<file path="src/rtl/fsm_bit_serializer_pkg.sv">
// Shared definitions for the bit serializer: state encoding and default word width.
// These were previously held in the fsm_defs.vh include.
package fsm_bit_serializer_pkg;

   // Serializer FSM states
   typedef enum logic {
      S_IDLE  = 1'b0,   // no active word
      S_SHIFT = 1'b1    // shift_reg holds a word being sent
   } state_t;

   localparam int unsigned DEFAULT_WIDTH = 8;

endpackage

</file>
<file path="src/rtl/fsm_bit_serializer.sv">
// Parallel-to-serial feeder for the Mealy sequence detectors.
// Accepts words over valid/ready and emits one bit per enabled clock on x.
// An active shift register plus one hold register give zero-gap streaming
// of back-to-back words.
module fsm_bit_serializer
   import fsm_bit_serializer_pkg::*;
#(
   parameter int unsigned WIDTH     = DEFAULT_WIDTH,
   parameter bit          MSB_FIRST = 1'b1,
   parameter bit          IDLE_BIT  = 1'b0
) (
   input  logic             clk,
   input  logic             reset,
   input  logic [WIDTH-1:0] in_data,
   input  logic             in_valid,
   output logic             in_ready,
   input  logic             enable,
   input  logic             flush,
   output logic             x,
   output logic             x_valid,
   output logic             frame_start,
   output logic             frame_end,
   output logic             busy
);

   localparam int unsigned   CW   = (WIDTH > 1) ? $clog2(WIDTH) : 1;
   localparam logic [CW-1:0] LAST = CW'(WIDTH - 1);

   state_t           state, state_nx;
   logic [WIDTH-1:0] shift_reg, shift_nx;
   logic [WIDTH-1:0] hold_reg, hold_nx;
   logic             hold_full, hold_full_nx;
   logic [CW-1:0]    bitcnt, bitcnt_nx;
   logic [WIDTH-1:0] shifted;
   logic             accept;
   logic             advance;
   logic             last_bit;

   // Handshake and advance qualifiers
   always_comb begin
      in_ready = reset && !flush && !hold_full;
      accept   = in_valid && in_ready;
      advance  = (state == S_SHIFT) && enable;
      last_bit = advance && (bitcnt == LAST);
   end

   // Shift the active word one place toward the output end
   always_comb begin
      if (MSB_FIRST) begin
         shifted = {shift_reg[WIDTH-2:0], 1'b0};
      end else begin
         shifted = {1'b0, shift_reg[WIDTH-1:1]};
      end
   end

   // Next-state logic: flush first, then last-bit handoff, then advance/accept
   always_comb begin
      state_nx     = state;
      shift_nx     = shift_reg;
      hold_nx      = hold_reg;
      hold_full_nx = hold_full;
      bitcnt_nx    = bitcnt;
      if (flush) begin
         state_nx     = S_IDLE;
         hold_full_nx = 1'b0;
         bitcnt_nx    = '0;
      end else begin
         unique case (state)
            S_IDLE: begin
               if (accept) begin
                  shift_nx  = in_data;
                  bitcnt_nx = '0;
                  state_nx  = S_SHIFT;
               end
            end
            S_SHIFT: begin
               if (last_bit) begin
                  // hold_full blocks in_ready, so accept and hold_full are exclusive here
                  bitcnt_nx = '0;
                  if (hold_full) begin
                     shift_nx     = hold_reg;
                     hold_full_nx = 1'b0;
                  end else if (accept) begin
                     shift_nx = in_data;
                  end else begin
                     state_nx = S_IDLE;
                  end
               end else begin
                  if (advance) begin
                     shift_nx  = shifted;
                     bitcnt_nx = bitcnt + 1'b1;
                  end
                  if (accept) begin
                     hold_nx      = in_data;
                     hold_full_nx = 1'b1;
                  end
               end
            end
            default: state_nx = S_IDLE;
         endcase
      end
   end

   // State, data and counter registers with asynchronous active-low reset
   always_ff @(posedge clk or negedge reset) begin
      if (!reset) begin
         state     <= S_IDLE;
         shift_reg <= '0;
         hold_reg  <= '0;
         hold_full <= 1'b0;
         bitcnt    <= '0;
      end else begin
         state     <= state_nx;
         shift_reg <= shift_nx;
         hold_reg  <= hold_nx;
         hold_full <= hold_full_nx;
         bitcnt    <= bitcnt_nx;
      end
   end

   // Output decode straight from the registers
   always_comb begin
      if (state == S_SHIFT) begin
         x = MSB_FIRST ? shift_reg[WIDTH-1] : shift_reg[0];
      end else begin
         x = IDLE_BIT;
      end
      x_valid     = (state == S_SHIFT) && enable;
      frame_start = x_valid && (bitcnt == '0);
      frame_end   = x_valid && (bitcnt == LAST);
      busy        = (state == S_SHIFT) || hold_full;
   end

endmodule

</file>
<file path="config.mk">
export PLATFORM = asap7
export DESIGN_NAME = fsm_bit_serializer
export DESIGN_NICKNAME = d
export VERILOG_FILES = /design/src/rtl/fsm_bit_serializer_pkg.sv /design/src/rtl/fsm_bit_serializer.sv
export SDC_FILE = /design/constraint.sdc
export NUM_CORES = 1
export LEC_CHECK = 0
export BUFFER_PORTS_ARGS = -buffer_cell BUFx4_ASAP7_75t_R
export CAP_MARGIN = 20
export CELL_PAD_IN_SITES_DETAIL_PLACEMENT = 1
export CELL_PAD_IN_SITES_GLOBAL_PLACEMENT = 1
export CORE_MARGIN = 1.5
export CORE_UTILIZATION = 46
export CORNER = WC
export CTS_CLUSTER_SIZE = 40
export DETAILED_ROUTE_END_ITERATION = 16
export PLACE_DENSITY_LB_ADDON = 0.1
export SYNTH_ARGS = -nofsm -noshare
export SYNTH_HDL_FRONTEND = slang
export SYNTH_SLANG_ARGS = --single-unit
</file>
<file path="constraint.sdc">
# times in ps, capacitances in fF
create_clock -name clk -period 397 [get_ports clk]
set_clock_uncertainty 10 [all_clocks]
set_input_delay 19.85 -clock clk [delete_from_list [all_inputs] [get_ports clk]]
set_output_delay 19.85 -clock clk [all_outputs]
set_load 10 [all_outputs]
</file>
==> out/qor.csv, run 1 <==
stage,metric,value,unit
layout,fill_cells,315,
timing,slew_headroom,0.5501,
min_path,min_from,in_data[6],
run,cap_violations,0,
floorplanning,ios,19,
setup_path,cp_data_required_time,367,ps
placed_design,gp_congestion,0.4755,
floorplanning,start_util,0.4738,
setup_path,reg2reg_depth,5,
grt,grtUsageTotal,0.07024,
drt,drt_iter0_markers,27,
setup_path,cp_slowest_cell,DFFASRHQNx1,
logic_synthesis,yosysUniqueCellTypes,31,
setup_path,path_cells,OR2x2 -> OR4x1 -> BUFx3 -> INVx2 -> BUFx6f,
grt,overflow,0,
timing,timing.fmax,2.496,GHz
floorplanning,num_rows,23,
placed_design,dp_hpwl,340.8,um
min_path,hold-path-endpoint,shift_reg[6],
drt,wl,495,um
logic_synthesis,avgSynthCellArea,0.1464,um^2
logic_synthesis,yosysSeqAreaShare,0.4282,
layout,antenna_cells,0,
floorplanning,core_area,39.23,um^2
setup_path,worst-path-buf-inv,3,
setup_path,path_class,flip-flop to output pin,
clock_network,clk-insertion-delay-late,72,ps
power,vdd_drop_max,0.002083,V
floorplanning,die_h,9.357,um
setup_path,crit_family,simple AND/OR/NAND/NOR gates,
drt,drc_errors,0,
logic_synthesis,ys_seq_elements,21,
layout,nets,208,
layout,layout.area.seq,7.961,um^2
timing,rsz0062_at_grt,true,
setup_path,timing.rr.start,state,
outcome,status,"finished, violations left",
floorplanning,die_w,9.357,um
drt,wl_per_cell,2.063,um
setup_path,endpoint_kind,output pin,
timing,tightest_slew,144.0,ps
clock_network,clockBufferDepth,2,
timing,layout_min_cycle_time,400.7,ps
placed_design,place.port_buffers,18,
outcome,violations,negative setup slack,
timing,tns,-3.676,ps
power,p_leak,0.2753,uW
setup_path,critPathMaxFanout,2,
setup_path,rrSetupSlack,1,ps
drt,dr_total_vias,1563,
logic_synthesis,syn_inst,127,
clock_network,cts_made_buffers,3,
setup_path,cp-start-kind,flip-flop,
layout,utilization,0.6392,
layout,multi_input_area,8.792,um^2
layout,layout-drive-gt1-share,0.4485,
setup_path,worst_r2r_endpoint,shift_reg[4],
setup_path,slowest_delay,108,ps
setup_path,critical_path_arrival,371,ps
timing,hold_viol,0,
clock_network,cts_tree,built,
grt,grt_pass1_vias,1523,
clock_network,cts_num_sinks,21,
drt,firstDrtPassIters,4,
floorplanning,dieArea,87.55,um^2
power,cellPowerDensity,5073,mW/mm^2
clock_network,cts_root_buf,BUFx2,
grt,grt_pass1_wl,770,um
min_path,hp-class,input pin to flip-flop,
logic_synthesis,netlist_area,18.59,um^2
min_path,min_path_cells,3,
clock_network,htree_levels,1,
timing,setup_ws,-3.676,ps
layout,syn2layout_area_growth,34.90,%
grt,grt_max_degree,22,
timing,period_share,1.009,
timing,setup_violations,1,
drt,antenna_left,0,
logic_synthesis,yosysWarnings,1,
clock_network,path_clk_slew,60,ps
timing,finalMaxSlewViolations,0,
drt,viasPerCell,6.513,
[metal layers]
metal	routed length, um	share of wire	track usage	vias up
M7	0	0	0	-
M3	263	0.53	0.1586	115
M2	167	0.34	0.1433	866
M4	46	0.093	0.01444	20
M1	-	-	-	562
M6	0	0	0	0
M5	18	0.036	0.02077	0
[Yosys cell counts, drive strengths merged]
library cell | count | share of area
INV | 25 | 0.060
NAND2 | 3 | 0.014
OA21 | 4 | 0.022
TIEHI | 1 | 0.0024
AOI21 | 3 | 0.019
BUF | 8 | 0.051
OA211 | 1 | 0.0063
OR4 | 3 | 0.016
OR2 | 3 | 0.014
OAI22 | 5 | 0.039
NOR3 | 1 | 0.0086
AND5 | 1 | 0.016
OR5 | 2 | 0.014
AO32 | 1 | 0.0063
DFFASRHQN | 21 | 0.43
AO21 | 9 | 0.042
AND4 | 2 | 0.012
AOI22 | 1 | 0.0078
AO31 | 4 | 0.050
NOR2 | 5 | 0.024
AND3 | 10 | 0.047
AO222 | 5 | 0.047
AO221 | 3 | 0.024
AND2 | 3 | 0.014
OR3 | 3 | 0.014
[worst reg2reg max path, stage by stage, from the launching register on]
cell and delay (ps):
DFFASRHQNx1 112, BUFx3 39, OR2x6 40, OR4x2 97, OAI22x1 33, AO222x2 40
[placed cells by master, fill, tap and decap left out, types with 2 or more instances in the layout]
master,n
NOR2x1,4
DFFASRHQNx1,21
AND3x1,10
OAI22x1,5
OR5x2,2
INVx1,21
AO21x1,9
AO31x2,4
OR2x2,2
BUFx6f,3
AO221x1,2
OR4x1,2
INVx2,3
BUFx3,4
AOI21x1,3
BUFx4,16
OR3x1,3
TIEHIx1,21
AND2x2,2
NAND2x1,2
OA21x2,4
AO222x2,5
BUFx2,31
[worst max path at each step]
stage,startpoint,endpoint,slack [ps],depth (start not counted)
after CTS,state,shift_reg[3],-1,5
after detailed placement,bitcnt[2],shift_reg[2],22,4
after floorplan,bitcnt[1],frame_end,25,4
after global placement,bitcnt[2],shift_reg[2],24,4
after global routing,bitcnt[2],frame_end,-18,5
final,bitcnt[2],frame_end,-4,5
[logic make-up (layout without fill, tap and decap cells)]
group                  Yosys count  in the layout  synth area share
AO/OA/AOI/OAI                   36             36            0.2643
AND/OR/NAND/NOR                 36             36            0.1937
buffers and inverters           33             80            0.1114
flip-flops                      21             21            0.4282
other                            1             21          0.002353
[layout make-up]
class                           instances  area share
Inverter                               25     0.04709
Tap cell                               46     0.05349
Tie cell                               21     0.03663
Multi-Input combinational cell         72      0.3506
Sequential cell                        21      0.3174
Timing Repair Buffer                   51      0.1779
Clock buffer                            4     0.01686
[power breakdown]
part	internal, uW	switching, uW	leakage, uW	total [uW]
clock	14.4	16.0	0.00707	30.5
combinational	19.4	17.5	0.223	37.1
sequential	51.7	7.96	0.0452	59.7
total	85.4	41.5	0.275	127
[what timing repair did]
item                                    in CTS  in global routing
setup buffers                                9                  4
endpoints found under the setup margin       2                 12
pin swaps                                    3                  6
resized for setup                           11                  7
hold buffers                                12                  0
hold endpoints to repair                    38                  0
[stage by stage]
| step | power, uW | worst slack (ps) | cell area (um^2) | hold WS, ps | std cells |
|---|---|---|---|---|---|
| after global routing | 131.4 | -17.84 | 25.08 | -0.2132 | 240 |
| final | 127.2 | -3.676 | 25.08 | 3.764 | 240 |
| after floorplan | 85.27 | 25.38 | 19.46 | -18.40 | 147 |
| after CTS | 126.2 | -1.414 | 24.48 | 2.845 | 236 |
| after detailed placement | 94.25 | 21.59 | 22.29 | 42.92 | 211 |
| after global placement | 93.34 | 23.90 | 22.29 | 43.22 | 211 |
Note: power is estimated with default switching activity, not from simulation.
==> run 2: changes to the inputs <==
==> constraint.sdc (replaced) <==
# times in ps, capacitances in fF
create_clock -name clk -period 450 [get_ports clk]
set_clock_uncertainty 10 [all_clocks]
set_input_delay 22.5 -clock clk [delete_from_list [all_inputs] [get_ports clk]]
set_output_delay 22.5 -clock clk [all_outputs]
set_load 10 [all_outputs]
==> out/qor.csv, run 2 (same netlist as run 1, synthesis figures left out) <==
stage,metric,value,unit,change
power,pwr-share-comb,0.286,,-0.006
grt,grtUsageTotal,0.06310,,-0.007133
clock_network,cts_tree,built,,
power,pwr-share-clk,0.240,,about the same
timing,finalMaxSlewViolations,0,,unchanged
floorplanning,num_rows,23,,unchanged
setup_path,path_class,flip-flop to output pin,,
setup_path,cp_data_required_time,418,ps,+50 ps
power,p_sw_frac,0.3217,,-0.004555
timing,layout_min_cycle_time,439.9,ps,
grt,grt_pass1_wl,695,um,-9.7%
power,vdd_drop_max,0.001671,V,-20%
timing,hold_viol,0,,unchanged
timing,timing.hold.ws,5.406,ps,+1.642 ps
drt,dr_total_vias,1453,,-7.0%
clock_network,path_clk_slew,60,ps,about the same
clock_network,clockBufferDepth,2,,unchanged
layout,antenna_cells,0,,unchanged
outcome,status,"finished, final reports clean",,
setup_path,cp-start-kind,flip-flop,,
placed_design,dp_hpwl,316.9,um,-7.0%
run,cap_violations,0,,unchanged
timing,timing.fmax,2.273,GHz,
placed_design,gp_congestion,0.4928,,+3.6%
clock_network,clk-insertion-delay-late,71,ps,about the same
power,cellPowerDensity,4593,mW/mm^2,-9.5%
layout,syn2layout_area_growth,29.96,%,
layout,nets,201,,-3.4%
floorplanning,start_util,0.4738,,unchanged
clock_network,cts_num_sinks,21,,unchanged
timing,setup_violations,0,,-1
setup_path,critical_path_arrival,407,ps,+37 ps
layout,multi_input_area,8.515,um^2,-3.2%
floorplanning,die_w,9.357,um,unchanged
grt,grt_pass1_vias,1431,,-6.0%
min_path,hp-class,input pin to flip-flop,,
setup_path,endpoint_kind,output pin,,
power,p_sw,35.69,uW,-14%
setup_path,critPathMaxFanout,10,,+8
layout,final_cell_mix,"BUFx2 (27), INVx1 (23), DFFASRHQNx1 (21), TIEHIx1 (21), BUFx4 (18)",,
power,p_leak,0.2484,uW,-9.8%
floorplanning,die_h,9.357,um,unchanged
floorplanning,ios,19,,unchanged
drt,viasPerCell,6.236,,-4.2%
clock_network,cts_made_buffers,3,,unchanged
clock_network,cts_root_buf,BUFx2,,
timing,slew_headroom,0.5435,,-0.006613
drt,drc_errors,0,,unchanged
clock_network,htree_levels,1,,unchanged
drt,wl_per_cell,1.897,um,-8.0%
timing,tightest_slew,146.1,ps,+2.116 ps
power,pwr-share-seq,0.475,,+0.006
power,internal-power,75.01,uW,-12%
timing,period_share,0.9775,,
placed_design,place.port_buffers,18,,unchanged
drt,drt_iter0_markers,30,,+11%
floorplanning,core_area,39.23,um^2,unchanged
drt,firstDrtPassIters,2,,-2
layout,fill_cells,301,,-4.4%
drt,antenna_left,0,,unchanged
grt,grt_max_degree,22,,unchanged
layout,utilization,0.6158,,-0.02341
floorplanning,dieArea,87.55,um^2,unchanged
layout,layout.area.seq,7.961,um^2,unchanged
layout,layout-drive-gt1-share,0.4011,,-0.04738
drt,wl,442,um,-11%
layout,final_common_cell,BUFx2,,
grt,overflow,0,,unchanged
-- run 2: stage by stage --
stage | total power (uW) | cells | instance area, um^2 | setup slack (ps) | setup TNS (ps)
2_1_floorplan | 75.25 | 147 | 19.46 | 75.73 | 0
3_3_place_gp | 82.15 | 207 | 21.99 | 60.74 | 0
3_5_place_dp | 82.82 | 207 | 21.99 | 51.90 | 0
4_1_cts | 110.3 | 226 | 23.56 | 3.929 | 0
5_1_grt | 114.5 | 233 | 24.16 | -0.4133 | -0.4133
6_report | 111.0 | 233 | 24.16 | 10.14 | 0
-- run 2: path summary, 6_finish.rpt --
| check | from | to | slack [ps] | cells past startpoint |
|---|---|---|---|---|
| worst min-delay path | flush | bitcnt[1] | 5 | 4 |
| worst max-delay path | bitcnt[1] | frame_end | 10 | 5 |
| worst max register to register | state | shift_reg[2] | 15 | 6 |
| worst min register to register | hold_reg[5] | hold_reg[5] | 100 | 2 |
| min in group asynchronous | reset | hold_reg[6] | 16 | 3 |
| max in group asynchronous | reset | shift_reg[3] | 371 | 3 |
-- run 2: critical path, cell delays in order (launching register included) --
cell and delay [ps]:
DFFASRHQNx1 109, OR2x2 49, OR4x1 72, BUFx6f 40, INVx1 14, BUFx4 50
-- run 2: power groups by stage --
stage	Sequential, uW	Combinational (uW)	Clock, uW
after floorplan	52.2	23.1	0
after global placement	53.5	28.7	0
after detailed placement	53.6	29.2	0
after CTS	52.6	31.0	26.7
after global routing	53.1	33.5	27.9
final	52.7	31.7	26.6
-- run 2: cell type report --
cell class | count | share of cell area
inverters | 25 | 0.04647
multi-input cells | 72 | 0.3524
repair buffers | 44 | 0.1605
well taps | 46 | 0.05552
flip-flops and latches | 21 | 0.3295
clock buffers | 4 | 0.01750
tie cells | 21 | 0.03802
-- run 2: routing by layer --
| metal | global-route usage | wire (um) |
|---|---|---|
| M2 | 0.1327 | 160 |
| M3 | 0.1337 | 233 |
| M4 | 0.02003 | 35 |
| M5 | 0.01884 | 13 |
| M6 | 0 | 0 |
| M7 | 0 | 0 |
-- run 2: timing repair --
action	4_1_cts	5_1_grt
setup endpoints to repair	2	2
hold endpoints to repair	38	0
resized for setup	3	2
setup buffers	3	7
hold buffers	12	0
==> run 3: changes to the inputs <==
--- a/config.mk
+++ b/config.mk
@@ -15,6 +15,7 @@
 export CTS_CLUSTER_SIZE = 40
 export DETAILED_ROUTE_END_ITERATION = 16
 export PLACE_DENSITY_LB_ADDON = 0.1
+export REMOVE_ABC_BUFFERS = 1
 export SYNTH_ARGS = -nofsm -noshare
 export SYNTH_HDL_FRONTEND = slang
 export SYNTH_SLANG_ARGS = --single-unit
==> out/qor.csv, run 3 (same netlist as run 1, synthesis figures left out) <==
stage,metric,value,unit,change
floorplanning,start_util,0.4738,,unchanged
layout,nets,193,,-4.0%
layout,instances_no_fill,225,,-3.4%
grt,grt_pass1_vias,1382,,-3.4%
timing,rsz0062_at_grt,false,,
power,vdd_drop_max,0.001695,V,+1.4%
timing,hold_viol,0,,unchanged
power,cellPowerDensity,4655,mW/mm^2,+1.4%
timing,tightest_slew,139.0,ps,-7.032 ps
timing,setup_violations,0,,unchanged
setup_path,path_cells,OR2x2 -> OR4x1 -> BUFx6f -> INVx1 -> BUFx4f,,
clock_network,clockBufferDepth,2,,unchanged
setup_path,critical_path_arrival,404,ps,-3 ps
layout,design_area,23.61,um^2,-2.3%
drt,wl,412,um,-6.8%
timing,timing.hold.ws,2.027,ps,-3.379 ps
layout,final_common_cell,INVx1,,
grt,grtUsageTotal,0.06057,,-0.002531
floorplanning,die_h,9.357,um,unchanged
timing,slew_headroom,0.5655,,+0.02198
setup_path,critPathMaxFanout,10,,unchanged
outcome,status,"finished, final reports clean",,
setup_path,cp_data_required_time,418,ps,about the same
setup_path,crit_family,simple AND/OR/NAND/NOR gates,,
floorplanning,ios,19,,unchanged
drt,dr_total_vias,1410,,-3.0%
floorplanning,core_area,39.23,um^2,unchanged
placed_design,dp_hpwl,301.1,um,-5.0%
clock_network,cts_tree,built,,
floorplanning,dieArea,87.55,um^2,unchanged
layout,antenna_cells,0,,unchanged
layout,final_cell_mix,"INVx1 (23), DFFASRHQNx1 (21), TIEHIx1 (21), BUFx2 (19), BUFx4 (16)",,
setup_path,endpoint_kind,output pin,,
layout,syn2layout_area_growth,26.98,%,
timing,tns,0,ps,unchanged
placed_design,placed_cells,207,,unchanged
drt,wl_per_cell,1.831,um,-3.5%
min_path,hp-class,input pin to flip-flop,,
timing,finalMaxSlewViolations,0,,unchanged
clock_network,cts_made_buffers,3,,unchanged
power,p_total,109.9,uW,-0.97%
drt,antenna_left,0,,unchanged
drt,drc_errors,0,,unchanged
placed_design,dpl_cell_area,21.99,um^2,unchanged
setup_path,cp_slowest_cell,DFFASRHQNx1,,
placed_design,gp_congestion,0.4744,,-3.7%
clock_network,cts_root_buf,BUFx2,,
clock_network,htree_levels,1,,unchanged
floorplanning,num_rows,23,,unchanged
setup_path,worst-path-buf-inv,3,,unchanged
clock_network,clk-insertion-delay-late,71,ps,about the same
drt,firstDrtPassIters,3,,+1
run,cap_violations,0,,unchanged
layout,layout-drive-gt1-share,0.3743,,-0.02677
timing,period_share,0.9708,,-0.006672
placed_design,place.port_buffers,18,,unchanged
power,p_leak,0.2384,uW,-4.0%
drt,viasPerCell,6.267,,+0.49%
grt,overflow,0,,unchanged
setup_path,cp-start-kind,flip-flop,,
setup_path,slowest_delay,108,ps,about the same
setup_path,path_class,flip-flop to output pin,,
grt,grt_max_degree,22,,unchanged
clock_network,cts_num_sinks,21,,unchanged
grt,grt_pass1_wl,675,um,-2.9%
floorplanning,die_w,9.357,um,unchanged
clock_network,path_clk_slew,60,ps,about the same
timing,layout_min_cycle_time,436.9,ps,-3.003 ps
timing,timing.fmax,2.289,GHz,+0.69%
drt,drt_iter0_markers,28,,-6.7%
==> run 3: cell count changes in the layout (fill, tap and decap cells not counted) <==
cell    change
BUFx2       -8
BUFx4       -2
BUFx4f      +2
==> run 3: tightest hold or removal path, stage by stage <==
cell and delay [ps]:
BUFx2 19, BUFx4 36, BUFx2 28, AOI21x1 11
==> run 3: where the power goes <==
| group | leakage, uW | internal [uW] | switching [uW] | total (uW) |
|---|---|---|---|---|
| registers | 0.0452 | 45.6 | 6.88 | 52.5 |
| clock network | 0.00707 | 12.7 | 14.0 | 26.7 |
| logic | 0.186 | 16.2 | 14.3 | 30.7 |
==> run 3: cell type report <==
type                       count  area, um^2
sequential                    21       7.961
tap                           46       1.341
timing repair buffer          36       3.324
clock buffer                   4      0.4228
tie                           21      0.9185
inverter                      25       1.123
fill                         282       15.63
multi-input combinational     72       8.515
==> run 3: final timing paths <==
check                            start            to  slack, ps  depth (start not counted)
min in group asynchronous        reset  shift_reg[5]         15                          3
max in group asynchronous        reset   hold_reg[1]        373                          3
setup / recovery             bitcnt[2]     frame_end         13                          5
setup reg to reg             bitcnt[2]  shift_reg[0]         46                          5
hold / removal                   flush     bitcnt[1]          2                          4
hold reg to reg            hold_reg[6]   hold_reg[6]         97                          2
==> run 3: through the flow <==
step | setup WS [ps] | util
after detailed placement | 53.84 | 0.5604
after global placement | 58.64 | 0.5604
after floorplan | 45.97 | -
final | 13.14 | 0.6016
after CTS | 2.361 | 0.5979
after global routing | 1.473 | 0.6016
==> run 3: metal layers <==
| layer | global-route usage | wire length, um |
|---|---|---|
| M4 | 0.01537 | 28 |
| M7 | 0 | 0 |
| M5 | 0.01739 | 11 |
| M6 | 0 | 0 |
| M2 | 0.1318 | 156 |
| M3 | 0.1280 | 216 |
==> run 3: repair_timing <==
action | 4_1_cts | 5_1_grt
setup buffers | 2 | 0
hold endpoints to repair | 38 | 0
setup endpoints to repair | 2 | 2
hold buffers | 12 | 0
gates resized for setup | 2 | 5
